<file path="config.mk">
export PLATFORM = ihp-sg13g2
export DESIGN_NAME = mul_seq_cu_flat
export DESIGN_NICKNAME = d
export VERILOG_FILES = /design/src/rtl/mul_pkg.sv /design/src/rtl/mul_seq_cu_if.sv /design/src/rtl/mul_iter_cnt.sv /design/src/rtl/mul_seq_cu.sv /design/src/flat_wrapper.sv
export SDC_FILE = /design/constraint.sdc
export NUM_CORES = 1
export LEC_CHECK = 0
export BUFFER_PORTS_ARGS = -buffer_cell sg13g2_buf_2
export CELL_PAD_IN_SITES_DETAIL_PLACEMENT = 1
export CELL_PAD_IN_SITES_GLOBAL_PLACEMENT = 2
export CORE_AREA = 22 22 85 88
export CTS_CLUSTER_SIZE = 7
export DETAILED_ROUTE_END_ITERATION = 12
export DIE_AREA = 0 0 107 110
export GPL_TIMING_DRIVEN = 0
export PLACE_DENSITY = 0.77
export SLEW_MARGIN = 20
export SYNTH_ARGS = -nofsm -noshare
export SYNTH_HDL_FRONTEND = slang
export SYNTH_SLANG_ARGS = --single-unit
export TNS_END_PERCENT = 100
</file>
<file path="constraint.sdc">
create_clock -name clk -period 0.8 [get_ports clk]
set_input_delay 0.08 -clock clk [delete_from_list [all_inputs] [get_ports clk]]
set_output_delay 0.08 -clock clk [all_outputs]
set_load 0.005 [all_outputs]
</file>
<file path="src/rtl/mul_pkg.sv">
// mul_pkg: shared state encoding, default width and counter sizing for the shift-add multiplier control unit
package mul_pkg;
    localparam int WIDTH_DEF = 8;
    typedef enum logic [2:0] {
        IDLE  = 3'd0,
        LOAD  = 3'd1,
        TEST  = 3'd2,
        ADD   = 3'd3,
        SHIFT = 3'd4,
        DONE  = 3'd5
    } state_t;
    function automatic int cnt_w(input int w);
        return $clog2(w + 1);
    endfunction
endpackage

</file>
<file path="src/rtl/mul_seq_cu_if.sv">
// mul_seq_cu_if: requester/datapath <-> control unit bundle
//   master: requester + datapath side (drives start, b_lsb, b_nz)
//   slave : control unit side (drives ld_a, ld_b, clr_p, ld_p, sh_ab, busy, done)
interface mul_seq_cu_if;
    logic start, b_lsb, b_nz;
    logic ld_a, ld_b, clr_p, ld_p, sh_ab, busy, done;
    modport master (output start, b_lsb, b_nz,
                    input  ld_a, ld_b, clr_p, ld_p, sh_ab, busy, done);
    modport slave  (input  start, b_lsb, b_nz,
                    output ld_a, ld_b, clr_p, ld_p, sh_ab, busy, done);
endinterface

</file>
<file path="src/rtl/mul_iter_cnt.sv">
// mul_iter_cnt: loadable iteration down-counter; ports clk, rst (async high), load (count<=WIDTH), dec (count-1, saturates at 0), last (count==1)
module mul_iter_cnt
    import mul_pkg::*;
#(
    parameter int WIDTH = WIDTH_DEF
) (
    input  logic clk,
    input  logic rst,
    input  logic load,
    input  logic dec,
    output logic last
);
    localparam int CW = cnt_w(WIDTH);
    localparam logic [CW-1:0] INIT = CW'(WIDTH);
    logic [CW-1:0] cnt;
    always_ff @(posedge clk or posedge rst) begin
        if (rst)
            cnt <= '0;
        else if (load)
            cnt <= INIT;
        else if (dec && cnt != '0)
            cnt <= cnt - 1'b1;
    end
    assign last = cnt == CW'(1);
endmodule

</file>
<file path="src/rtl/mul_seq_cu.sv">
// mul_seq_cu: Moore control unit sequencing load/add/shift for a shift-add multiplier
//   ports: clk, rst (async active-high), bus (mul_seq_cu_if.slave: start/b_lsb/b_nz in,
//   ld_a/ld_b/clr_p/ld_p/sh_ab/busy/done out, all registered)
//   optional: define MUL_EARLY_EXIT_EN to finish as soon as B becomes zero in TEST
module mul_seq_cu
    import mul_pkg::*;
#(
    parameter int WIDTH = WIDTH_DEF
) (
    input logic          clk,
    input logic          rst,
    mul_seq_cu_if.slave  bus
);
    state_t st, nxt;
    logic last;
    mul_iter_cnt #(.WIDTH(WIDTH)) u_cnt (
        .clk  (clk),
        .rst  (rst),
        .load (st == LOAD),
        .dec  (st == SHIFT),
        .last (last)
    );
`ifdef MUL_EARLY_EXIT_EN
    // With B already zero no further adds can occur, so the product is final
    logic test_done;
    assign test_done = !bus.b_nz;
`else
    logic test_done, unused_b_nz;
    assign test_done = 1'b0;
    assign unused_b_nz = bus.b_nz;
`endif
    always_comb begin
        nxt = st;
        unique case (st)
            IDLE:    nxt = bus.start ? LOAD : IDLE;
            LOAD:    nxt = TEST;
            TEST:    nxt = test_done ? DONE : bus.b_lsb ? ADD : SHIFT;
            ADD:     nxt = SHIFT;
            SHIFT:   nxt = last ? DONE : TEST;
            DONE:    nxt = bus.start ? DONE : IDLE;
            default: nxt = IDLE;
        endcase
    end
    // Outputs are decoded from the next state so they line up with the state register
    always_ff @(posedge clk or posedge rst) begin
        if (rst) begin
            st        <= IDLE;
            bus.ld_a  <= 1'b0;
            bus.ld_b  <= 1'b0;
            bus.clr_p <= 1'b0;
            bus.ld_p  <= 1'b0;
            bus.sh_ab <= 1'b0;
            bus.busy  <= 1'b0;
            bus.done  <= 1'b0;
        end else begin
            st        <= nxt;
            bus.ld_a  <= nxt == LOAD;
            bus.ld_b  <= nxt == LOAD;
            bus.clr_p <= nxt == LOAD;
            bus.ld_p  <= nxt == ADD;
            bus.sh_ab <= nxt == SHIFT;
            bus.busy  <= nxt != IDLE;
            bus.done  <= nxt == DONE;
        end
    end
endmodule

</file>
<file path="src/flat_wrapper.sv">
// flat-port wrapper written by rule: the top's interface ports become plain ports
module mul_seq_cu_flat import mul_pkg::*;
#(
    parameter int WIDTH = WIDTH_DEF
)
  (clk, rst, bus_start, bus_b_lsb, bus_b_nz, bus_ld_a, bus_ld_b, bus_clr_p, bus_ld_p, bus_sh_ab, bus_busy, bus_done);
  mul_seq_cu_if bus_i ();
  input logic clk;
  input logic rst;
  input wire logic [$bits(bus_i.start)-1:0] bus_start;
  input wire logic [$bits(bus_i.b_lsb)-1:0] bus_b_lsb;
  input wire logic [$bits(bus_i.b_nz)-1:0] bus_b_nz;
  output wire logic [$bits(bus_i.ld_a)-1:0] bus_ld_a;
  output wire logic [$bits(bus_i.ld_b)-1:0] bus_ld_b;
  output wire logic [$bits(bus_i.clr_p)-1:0] bus_clr_p;
  output wire logic [$bits(bus_i.ld_p)-1:0] bus_ld_p;
  output wire logic [$bits(bus_i.sh_ab)-1:0] bus_sh_ab;
  output wire logic [$bits(bus_i.busy)-1:0] bus_busy;
  output wire logic [$bits(bus_i.done)-1:0] bus_done;
  assign bus_i.start = bus_start;
  assign bus_i.b_lsb = bus_b_lsb;
  assign bus_i.b_nz = bus_b_nz;
  assign bus_ld_a = bus_i.ld_a;
  assign bus_ld_b = bus_i.ld_b;
  assign bus_clr_p = bus_i.clr_p;
  assign bus_ld_p = bus_i.ld_p;
  assign bus_sh_ab = bus_i.sh_ab;
  assign bus_busy = bus_i.busy;
  assign bus_done = bus_i.done;
  mul_seq_cu #(.WIDTH(WIDTH)) u_core (.clk(clk), .rst(rst), .bus(bus_i));
endmodule
</file>
Word level (Yosys, flattened, before mapping)
Index checks and enable logic that the tools add are counted.
Widths: inputs -> output; s select.
Storage, ports and cells
  input port bits: 5
  output and inout port bits: 7
  word-level logic and storage cells: 30
  register bits after elaboration: 12
Operators by class
  muxes and demuxes: 7
  equality and inequality tests: 10
  reduce and logical (&&, ||, !) cells: 5
  add/sub/neg operators: 1
Operator list (number)
  $pmux 3 s6: 1
  $eq 3x3->1 const B: 4
  $eq 3x2->1 const B: 3
  $mux 3: 3
  $mux 4: 2
  $eq 3x1->1 const B: 2
  $eq 4x1->1 const B: 1
  $reduce_bool 4->1: 1
  $sub 4x1->4 const B: 1
  $logic_not 3->1: 1
  $reduce_bool 3->1: 1
  $reduce_bool 2->1: 1
  $logic_and 1x1->1: 1
  $mux 1: 1

Longest topological paths before layout
Gate-level depths: netlist of the first run.
  word-level depth: 4
  mapped depth: 4
  depth with buffers taken out: 3

Modules after synthesis
Synthesis of the first run repeated with hierarchy kept, for this count alone.
Unflattened totals
  cell total of the unflattened synthesis: 59
  area total of the unflattened synthesis: 1052.3 µm²
Modules (own cells, without submodules)
  mul_seq_cu: cells each 37, instances 1, area each 693.1 µm², sequential area each 391.9 µm²
  mul_iter_cnt: cells each 22, instances 1, area each 359.3 µm², sequential area each 196.0 µm²

Worst setup path before layout of the first run
No wires, ideal clock.
  kind: reg2reg
  start: reg u_core.st[2]
  end: reg u_core.u_cnt.cnt[2]
  cell stages (with the launch flop): 4
  arrival: 0.559 ns
  setup time: 0.118 ns
  slack: 0.122 ns
  data required time: 0.682 ns
  path buffers: 0
  period minus slack after synthesis: 0.678 ns
  cell sequence: dfrbpq_1 > nor2b_2 > nand3_1 > mux2_1
On the way
  word-level cells in the longest chain between the ends: 3
  elaborated cells between the ends (all ways): 5
  classes of those cells: eq/ne (2); mux (1); reduce/logical (2)
Ends and longest elaborated chain
  start: declaration: RTL line mul_seq_cu.sv:14  | state_t st, nxt;
  start signal: assignment: RTL line mul_seq_cu.sv:56  | st <= nxt;
  $eq 3x3->1: RTL line mul_seq_cu.sv:20  | .dec (st == SHIFT),
  $logic_and 1x1->1: RTL line mul_iter_cnt.sv:21  | else if (dec && cnt != '0)
  $reduce_bool 2->1 (no line)
  end signal: assignment: RTL line mul_iter_cnt.sv:22  | cnt <= cnt - 1'b1;
  end: declaration: RTL line mul_iter_cnt.sv:15  | logic [CW-1:0] cnt;
Several ways; a longest one is shown, not always the timed one.
A chain may end at the register's enable or synchronous reset.

Worst setup path after layout of the first run
  start: reg u_core.st[2]
  end: reg u_core.st[2]
On the way
  word-level cells in the longest chain between the ends: 2
  elaborated cells between the ends (all ways): 7
  classes of those cells: eq/ne (5); mux (1); reduce/logical (1)
Ends and longest elaborated chain
  $eq 3x3->1, or another cell as far along: RTL line mul_seq_cu.sv:34  | unique case (st)
  $pmux 3 s6 *: RTL line mul_seq_cu.sv:34
  net u_core.nxt[2]: RTL line mul_seq_cu.sv:14
Mark *: on every way through the listed nets, which the timed path passes. The rest lies on a longest branch.

==> flow_metrics.py, run 1 <==
metrics = {
    "sta": {
        "fin_crit_sh_pct": 101,
        "maxSlewHeadroom_pct": 91.0,
        "finClkSkew_ps": 2.85,
        "fanout_violations": 0,
        "grt_setup_unrepaired": "yes",
        "worst_slack_ps": -10.9,
        "hold_viol_final": 0,
        "fmaxAchievable_mhz": 1230,
        "tightest_slew_ps": 226,
        "period_minus_slack_ps": 811,
        "slew_viol_final": 0,
        "holdWs_ps": 93.9,
        "setup_violations": 1,
    },
    "grt": {
        "grtUsageTotal_pct": 2.61,
        "grt_pass1_wl_mm": 3.25,
        "grt_overflow_total": 0,
        "grt_pass1_vias": 521,
        "grt_max_degree": 9,
        "antenna_found_initial": 0,
    },
    "clock_network": {
        "clk_latency_ps": 170,
        "cts-root-buf": "buf_2",
        "htree_levels": 1,
        "clkTransAtPathRegs_ps": 70,
        "numCtsBuffers": 3,
        "cts.sinks": 12,
        "tritoncts": "done",
        "clock_path_buffers": 2,
    },
    "synth": {
        "synth_top_cell_by_area": "dfrbpq_1",
        "synth.distinct_cells": 25,
        "yosysWarnings": 1,
        "synth_seq_cells": 12,
        "synth_top_area_share_pct": 52.1,
        "ys_seq_area_share_pct": 52.1,
        "dominantRegCellSynth": "dfrbpq_1",
        "synthTopCellsByArea": "dfrbpq_1 (52%), a21oi_1 (4.8%), inv_1 (3.4%)",
        "synth_most_common_cell": "dfrbpq_1",
        "avgSynthCellArea_um2": 16.8,
        "syn_area_um2": 1130,
        "syn_inst": 67,
        "ys_top_cells_by_count": "dfrbpq_1 (12), inv_1 (7), a21oi_1 (6)",
        "synthesis.nets": 72,
    },
    "drt": {
        "routedWlPerCell_um": 24.7,
        "drt_wl_total_mm": 2.32,
        "remaining_drc_errors": 0,
        "num_vias": 554,
        "ant_nets": 0,
        "drtIter0Drc": 30,
        "vias_per_cell": 5.89,
        "drtPass1Iterations": 4,
    },
    "final_layout": {
        "final_core_util_pct": 36.7,
        "num-nets-final": 101,
        "drive_gt1_share_pct": 33.0,
        "stdcell_count": 94,
        "diodes": 0,
        "area_delta_synth_final_pct": 31.5,
        "fin_area_um2": 1480,
    },
    "power_and_ir_drop": {
        "ir_drop_mv": 11.3,
        "power.density_nw_per_um2": 1790,
        "p_leak_uw": 0.157,
    },
    "floorplanning": {
        "pin_count": 12,
        "tap_cells": 0,
        "die_w_um": 107,
        "coreArea_um2": 4040,
        "dieArea_um2": 11800,
        "start_util_pct": 27.9,
        "die_y_um": 110,
        "fp-row-count": 17,
    },
    "placement": {
        "hpwl_mm": 1.64,
        "placedCellCount": 81,
        "port_buffers": 10,
        "gp_congestion": 0.474,
        "placed_area_um2": 1250,
    },
    "worst_setup_path": {
        "path_max_fanout": 8,
        "reg2reg_to": "u_core.st[2]",
        "r2r_cells": 6,
        "required_ps": 850,
        "r2r_slack_ps": -10,
        "path_class": "reg2reg",
        "cp-endpoint": "u_core.st[2]",
        "max_stage_delay_ps": 220,
        "start_kind": "flip-flop",
        "cp_cell_sequence": "buf_8 > buf_16 > nand2b_1 > buf_2 > or2_1 > nand3b_1",
        "end_kind": "flip-flop",
        "worstSetupStartpoint": "u_core.st[2]",
        "crit_slowest_cell": "dfrbpq_2",
        "arrival_ps": 860,
        "rr_startpoint": "u_core.st[2]",
    },
    "outcome": {
        "violations": "setup timing",
        "status": "finished, violations left",
    },
    "worst_hold_path": {
        "min_path_type": "in2reg",
    },
    "job": {
        "max_cap_violations": 0,
    },
}
==> power breakdown <==
part / switching, uW / internal (uW)
Clock: 122 / 75.2
Combinational: 502 / 673
Sequential: 135 / 1140
==> critical path: cells and delay by family, from the launching register on <==
family	cells	cell delay, ps
DFF	1	220
and+or+nand+nor	3	220
buffers and inverters	3	250
==> final cells by class <==
class / count / area, um^2
fill: 307 / 2560
sequential: 12 / 595
multi-input combinational: 44 / 474
timing repair buffer: 24 / 287
buffer: 4 / 61.7
inverter: 7 / 39.9
clock buffer: 3 / 27.2
==> placed cells by master, fill, tap and decap left out <==
master    count
buf_2        14
buf_1        12
dfrbpq_1      8
inv_1         6
a21oi_1       5
dfrbpq_2      4
buf_8         3
nor2b_1       3
and2_1        3
or2_1         3
a22oi_1       3
a21o_1        3
nand4_1       3
nor2_1        2
nor3_2        2
nand2b_1      2
nor3_1        2
nor2b_2       2
nand3_1       2
o21ai_1       2
buf_16        2
nor4_2        1
or3_1         1
nand2_1       1
inv_2         1
a21oi_2       1
nand3b_1      1
nor2_2        1
mux2_1        1
==> worst min path at each step <==
| stage | to | slack [ps] | start | cells after the start |
|---|---|---|---|---|
| finish | u_core.bus.ld_a | 90 | bus_start | 2 |
| global route | u_core.bus.ld_a | 90 | bus_start | 2 |
| CTS | u_core.bus.ld_a | 90 | bus_start | 2 |
| detailed placement | u_core.bus.ld_a | 280 | bus_start | 2 |
| global placement | u_core.bus.ld_a | 270 | bus_start | 2 |
| floorplan | u_core.bus.ld_a | 170 | bus_start | 1 |
==> flip-flops by register name, indices dropped and copies added, names as in the netlist <==
name,cells
u_core.bus.ld_p,1
u_core.st,3
u_core.u_cnt.cnt,4
u_core.bus.busy,1
u_core.bus.ld_a,1
u_core.bus.sh_ab,1
u_core.bus.done,1
==> layer usage <==
layer   up-vias  track usage (%)  wire length [um]
Metal1      291                -                 -
Metal2      261             7.07              1350
Metal3        2             3.73               959
Metal4        0                0                 8
Metal5        -                0                 0
==> what timing repair did <==
| item | 4_1_cts | 5_1_grt |
|---|---|---|
| setup buffers | 1 | 9 |
| pin swaps | 0 | 7 |
| setup endpoints to repair | 8 | 8 |
| gates resized for setup | 7 | 11 |
| hold buffers | 0 | 0 |
==> per-stage QoR <==
step	total power (uW)	setup TNS [ps]	setup slack, ps
floorplan	1810	0	122
global placement	2030	0	28.5
CTS	2330	0	0.0591
finish	2650	-10.9	-10.9
detailed placement	2070	-515	-136
global route	2800	-248	-70.4
==> logic make-up (layout without fill, tap and decap cells) <==
family          after synthesis  after routing  share of synthesized area (%)
compound gates               14             14                           12.7
buf+inv                      11             38                           8.04
flops                        12             12                           52.1
mux                           1              1                           1.61
simple gates                 29             29                           25.6
(Power assumes the default switching activity.)
==> inputs of run 2 (changes only) <==
--- a/config.mk
+++ b/config.mk
@@ -13,7 +13,9 @@
 export DETAILED_ROUTE_END_ITERATION = 12
 export DIE_AREA = 0 0 107 110
 export GPL_TIMING_DRIVEN = 0
-export PLACE_DENSITY = 0.77
+export PLACE_DENSITY = 0.65
+export SETUP_SLACK_MARGIN = 0.5
+export SKIP_CTS_REPAIR_TIMING = 1
 export SLEW_MARGIN = 20
 export SYNTH_ARGS = -nofsm -noshare
 export SYNTH_HDL_FRONTEND = slang
==> run 2 against run 1 <==
The run now ends clean. Sequential share of layout area is 0.52 points higher. Critical endpoint is now u_core.st[1]. Non-clock buffer count is 3 lower. Clock skew rose by 2.4 ps. Cell area is 0.37% lower. Register-to-register slack gained 40 ps. Global-route usage about the same. Via count shrank 4.9%. Utilization fell by 0.13 points. Count of clock-buffer cells in the layout grew 1. Sequential power hardly changed. Die area stayed put. Clock power rose by 11%.
==> flow_metrics.py, run 2 (same netlist as run 1, synthesis figures left out) <==
metrics = {
    "sta": {
        "holdWs_ps": 86.4,
        "tightest_slew_ps": 175,
        "setup_violations": 0,
        "maxSlewHeadroom_pct": 93.0,
        "fin_crit_sh_pct": 96.8,
        "period_minus_slack_ps": 774,
        "fmaxAchievable_mhz": 1290,
        "finClkSkew_ps": 5.25,
        "grt_setup_unrepaired": "yes",
        "slew_viol_final": 0,
        "fanout_violations": 0,
        "hold_viol_final": 0,
    },
    "final_layout": {
        "drive_gt1_share_pct": 41.3,
        "regMostFlops": "u_core.u_cnt.cnt",
        "fillers": 302,
        "final_core_util_pct": 36.6,
        "multi_input_area_um2": 486,
        "fin_area_um2": 1480,
        "reg_top3": "u_core.u_cnt.cnt: 4 flops, u_core.st: 3 flops",
        "layout_commonest_cell": "buf_2",
        "largest_reg_flops": 4,
        "regArea_um2": 601,
        "area_delta_synth_final_pct": 31.0,
        "num-nets-final": 98,
        "stdcell_count": 92,
        "diodes": 0,
        "layout_common_cells": "buf_2 (15), buf_1 (10), dfrbpq_2 (7)",
    },
    "floorplanning": {
        "die_w_um": 107,
        "fp-row-count": 17,
        "dieArea_um2": 11800,
        "pin_count": 12,
        "die_y_um": 110,
        "start_util_pct": 27.9,
        "tap_cells": 0,
        "coreArea_um2": 4040,
    },
    "grt": {
        "grt_max_degree": 9,
        "grt_pass1_wl_mm": 3.18,
        "antenna_found_initial": 0,
        "grt_pass1_vias": 516,
        "grtUsageTotal_pct": 2.60,
        "grt_overflow_total": 0,
    },
    "worst_setup_path": {
        "required_ps": 850,
        "path_max_fanout": 8,
        "path_class": "reg2reg",
        "end_kind": "flip-flop",
        "start_kind": "flip-flop",
        "arrival_ps": 820,
    },
    "drt": {
        "wl_metal4_um": 84,
        "remaining_drc_errors": 0,
        "num_vias": 527,
        "wirelength_metal2_mm": 1.09,
        "routedWlPerCell_um": 22.9,
        "vias_per_cell": 5.73,
        "drtPass1Iterations": 4,
        "ant_nets": 0,
        "dr_wl_metal3_um": 927,
        "routed.top_layer": "Metal4",
        "drt_wl_total_mm": 2.11,
        "drtIter0Drc": 36,
    },
    "power_and_ir_drop": {
        "finalPower_uw": 2610,
        "power.density_nw_per_um2": 1770,
        "p_leak_uw": 0.159,
        "ir_drop_mv": 5.59,
    },
    "clock_network": {
        "clk_latency_ps": 170,
        "clock_path_buffers": 2,
        "tritoncts": "done",
        "htree_levels": 1,
        "numCtsBuffers": 3,
        "cts-root-buf": "buf_2",
        "cts.sinks": 12,
        "clkTransAtPathRegs_ps": 80,
    },
    "placement": {
        "gp_congestion": 0.453,
        "hpwl_mm": 1.59,
        "placed_area_um2": 1270,
        "port_buffers": 10,
        "placedCellCount": 81,
    },
    "worst_hold_path": {
        "min_path_type": "in2reg",
    },
    "outcome": {
        "status": "complete, no violations",
    },
    "job": {
        "max_cap_violations": 0,
    },
}
-- run 2: worst max-delay path, cell delays in order (launching register included) --
cell and delay [ps]:
dfrbpq_2 210, buf_8 80, buf_16 70, nand2b_1 100, a21o_1 120, o21ai_1 70
-- run 2: where the power goes --
| part | internal [uW] | total (uW) | switching [uW] |
|---|---|---|---|
| logic | 645 | 1110 | 462 |
| clock network | 89.2 | 219 | 130 |
| registers | 1150 | 1290 | 133 |
-- run 2: per-layer routing --
| metal | vias to the layer above | GRT usage (%) |
|---|---|---|
| Metal4 | 0 | 0 |
| Metal5 | - | 0 |
| Metal2 | 231 | 6.74 |
| Metal3 | 10 | 3.95 |
| Metal1 | 286 | - |
-- run 2: worst paths after layout --
check | from | end | slack (ps) | depth (start not counted)
max in group asynchronous | rst | u_core.bus.ld_p | 510 | 3
hold / removal | bus_start | u_core.bus.ld_a | 90 | 2
min in group asynchronous | rst | u_core.u_cnt.cnt[3] | 250 | 3
hold reg to reg | u_core.u_cnt.cnt[3] | u_core.u_cnt.cnt[3] | 350 | 1
setup reg to reg | u_core.st[0] | u_core.st[1] | 30 | 5
setup / recovery | u_core.st[0] | u_core.st[1] | 30 | 5
-- run 2: final cells by class --
cell class | instances | share of cell area [%]
inverters | 7 | 3.07
repair buffers | 21 | 16.9
flip-flops and latches | 12 | 40.6
multi-input cells | 44 | 32.9
clock buffers | 4 | 2.33
plain buffers | 4 | 4.17
-- run 2: through the flow --
stage	setup TNS, ps	worst slack (ps)
after floorplan	0	147
after global placement	0	62.8
after detailed placement	-482	-99.6
after CTS	-740	-127
after global routing	-4.96	-4.96
final	0	25.6
==> inputs of run 3 (changes only) <==
--- a/config.mk
+++ b/config.mk
@@ -9,11 +9,12 @@
 export CELL_PAD_IN_SITES_DETAIL_PLACEMENT = 1
 export CELL_PAD_IN_SITES_GLOBAL_PLACEMENT = 2
 export CORE_AREA = 22 22 85 88
-export CTS_CLUSTER_SIZE = 7
+export CTS_BUF_LIST = sg13g2_buf_8
+export CTS_CLUSTER_SIZE = 4
 export DETAILED_ROUTE_END_ITERATION = 12
 export DIE_AREA = 0 0 107 110
 export GPL_TIMING_DRIVEN = 0
-export PLACE_DENSITY = 0.65
+export PLACE_DENSITY = 0.63
 export SETUP_SLACK_MARGIN = 0.5
 export SKIP_CTS_REPAIR_TIMING = 1
 export SLEW_MARGIN = 20
==> constraint.sdc (replaced) <==
create_clock -name clk -period 0.9 [get_ports clk]
set_input_delay 0.09 -clock clk [delete_from_list [all_inputs] [get_ports clk]]
set_output_delay 0.09 -clock clk [all_outputs]
set_load 0.005 [all_outputs]
==> run 3 against run 2 <==
Worst setup slack better by 110 ps. Sequential power is 12% lower. Combinational power is 7% lower. Die area stayed put. Non-clock buffer count is 2 higher. Sequential share of layout area is 1.2 points lower. Power is 2.4% lower. Fmax is 1.8% higher. Worst hold slack better by 81 ps. Register-to-register slack better by 110 ps. Critical endpoint is now u_core.st[2]. Highest routed layer is now Metal3.
==> flow_metrics.py, run 3 (same netlist as run 1, synthesis figures left out) <==
metrics = {
    "grt": {
        "grt_pass1_vias": 507,
        "grtUsageTotal_pct": 2.65,
        "antenna_found_initial": 0,
        "grt_max_degree": 9,
        "grt_pass1_wl_mm": 3.35,
        "grt_overflow_total": 0,
    },
    "power_and_ir_drop": {
        "power.density_nw_per_um2": 1680,
        "ir_drop_mv": 5.14,
        "finalPower_uw": 2550,
        "p_leak_uw": 0.157,
    },
    "drt": {
        "remaining_drc_errors": 0,
        "drtIter0Drc": 12,
        "num_vias": 525,
        "vias_per_cell": 5.59,
        "drt_wl_total_mm": 2.28,
        "routedWlPerCell_um": 24.3,
        "ant_nets": 0,
        "drtPass1Iterations": 2,
    },
    "placement": {
        "placedCellCount": 81,
        "hpwl_mm": 1.61,
        "gp_congestion": 0.464,
        "port_buffers": 10,
    },
    "sta": {
        "grt_setup_unrepaired": "yes",
        "tns_ps": 0,
        "finClkSkew_ps": 1.53,
        "hold_viol_final": 0,
        "slew_viol_final": 0,
        "fin_crit_sh_pct": 84.5,
        "tightest_slew_ps": 176,
        "period_minus_slack_ps": 761,
        "holdWs_ps": 168,
        "fmaxAchievable_mhz": 1310,
        "maxSlewHeadroom_pct": 93.0,
        "fanout_violations": 0,
        "setup_violations": 0,
    },
    "final_layout": {
        "num-nets-final": 100,
        "diodes": 0,
        "layout_commonest_cell": "buf_2",
        "final_core_util_pct": 37.6,
        "regMostFlops": "u_core.u_cnt.cnt",
        "drive_gt1_share_pct": 39.4,
        "multi_input_area_um2": 468,
        "stdcell_count": 94,
        "reg_top3": "u_core.u_cnt.cnt: 4 flops, u_core.st: 3 flops",
        "largest_reg_flops": 4,
        "area_delta_synth_final_pct": 34.6,
        "layout_common_cells": "buf_2 (14), buf_1 (9)",
        "regArea_um2": 599,
        "fillers": 299,
    },
    "clock_network": {
        "cts-root-buf": "buf_8",
        "clk_latency_ps": 120,
        "clock_path_buffers": 2,
        "htree_levels": 1,
        "clkTransAtPathRegs_ps": 30,
        "cts.sinks": 12,
        "tritoncts": "done",
        "numCtsBuffers": 3,
    },
    "job": {
        "max_cap_violations": 0,
    },
    "worst_setup_path": {
        "start_kind": "flip-flop",
        "required_ps": 910,
        "r2r_cells": 5,
        "end_kind": "flip-flop",
        "path_class": "reg2reg",
        "arrival_ps": 770,
        "path_max_fanout": 8,
    },
    "worst_hold_path": {
        "min_path_type": "in2reg",
        "worstHoldPathCells": 2,
    },
    "floorplanning": {
        "pin_count": 12,
        "fp-row-count": 17,
        "die_y_um": 110,
        "start_util_pct": 27.9,
        "tap_cells": 0,
        "coreArea_um2": 4040,
        "die_w_um": 107,
        "dieArea_um2": 11800,
    },
    "outcome": {
        "status": "complete, no violations",
    },
}
[run 3: area by class of cell]
type	instances	share of cell area (%)
buffer	4	4.06
clock buffer	3	4.66
clock inverter	1	0.358
inverter	7	2.99
multi-input combinational	44	30.8
sequential	12	39.4
timing repair buffer	23	17.7
[run 3: final timing paths]
| path | from | endpoint | slack, ps |
|---|---|---|---|
| worst max-delay path | u_core.st[2] | u_core.st[2] | 140 |
| worst min-delay path | bus_start | u_core.bus.ld_a | 170 |
| worst max register to register | u_core.st[2] | u_core.st[2] | 140 |
| worst min register to register | u_core.u_cnt.cnt[3] | u_core.u_cnt.cnt[3] | 350 |
| max in group asynchronous | rst | u_core.bus.ld_p | 550 |
| min in group asynchronous | rst | u_core.u_cnt.cnt[3] | 310 |
[run 3: through the flow]
| stage | setup WS [ps] | instance area [um^2] |
|---|---|---|
| after global placement | 156 | 1240 |
| after global routing | 105 | 1520 |
| after floorplan | 247 | 1150 |
| final | 139 | 1520 |
| after CTS | -12.5 | 1350 |
| after detailed placement | 10.0 | 1270 |
[run 3: routing by layer]
layer	up-vias	GRT usage [%]	wire length, um
Metal4	0	0	0
Metal3	0	4.04	983
Metal5	-	0	0
Metal1	294	-	-
Metal2	231	6.86	1300
[run 3: worst max-delay path, cell delays in order, from the launching register on]
cell and delay, ps:
dfrbpq_2 190, buf_8 80, buf_16 70, nor2b_2 80, nor2b_2 140, nand3b_1 80
[run 3: power breakdown]
part / internal [uW] / switching [uW] / total [uW]
Combinational: 589 / 444 / 1030
Clock: 249 / 124 / 373
Sequential: 1030 / 112 / 1140
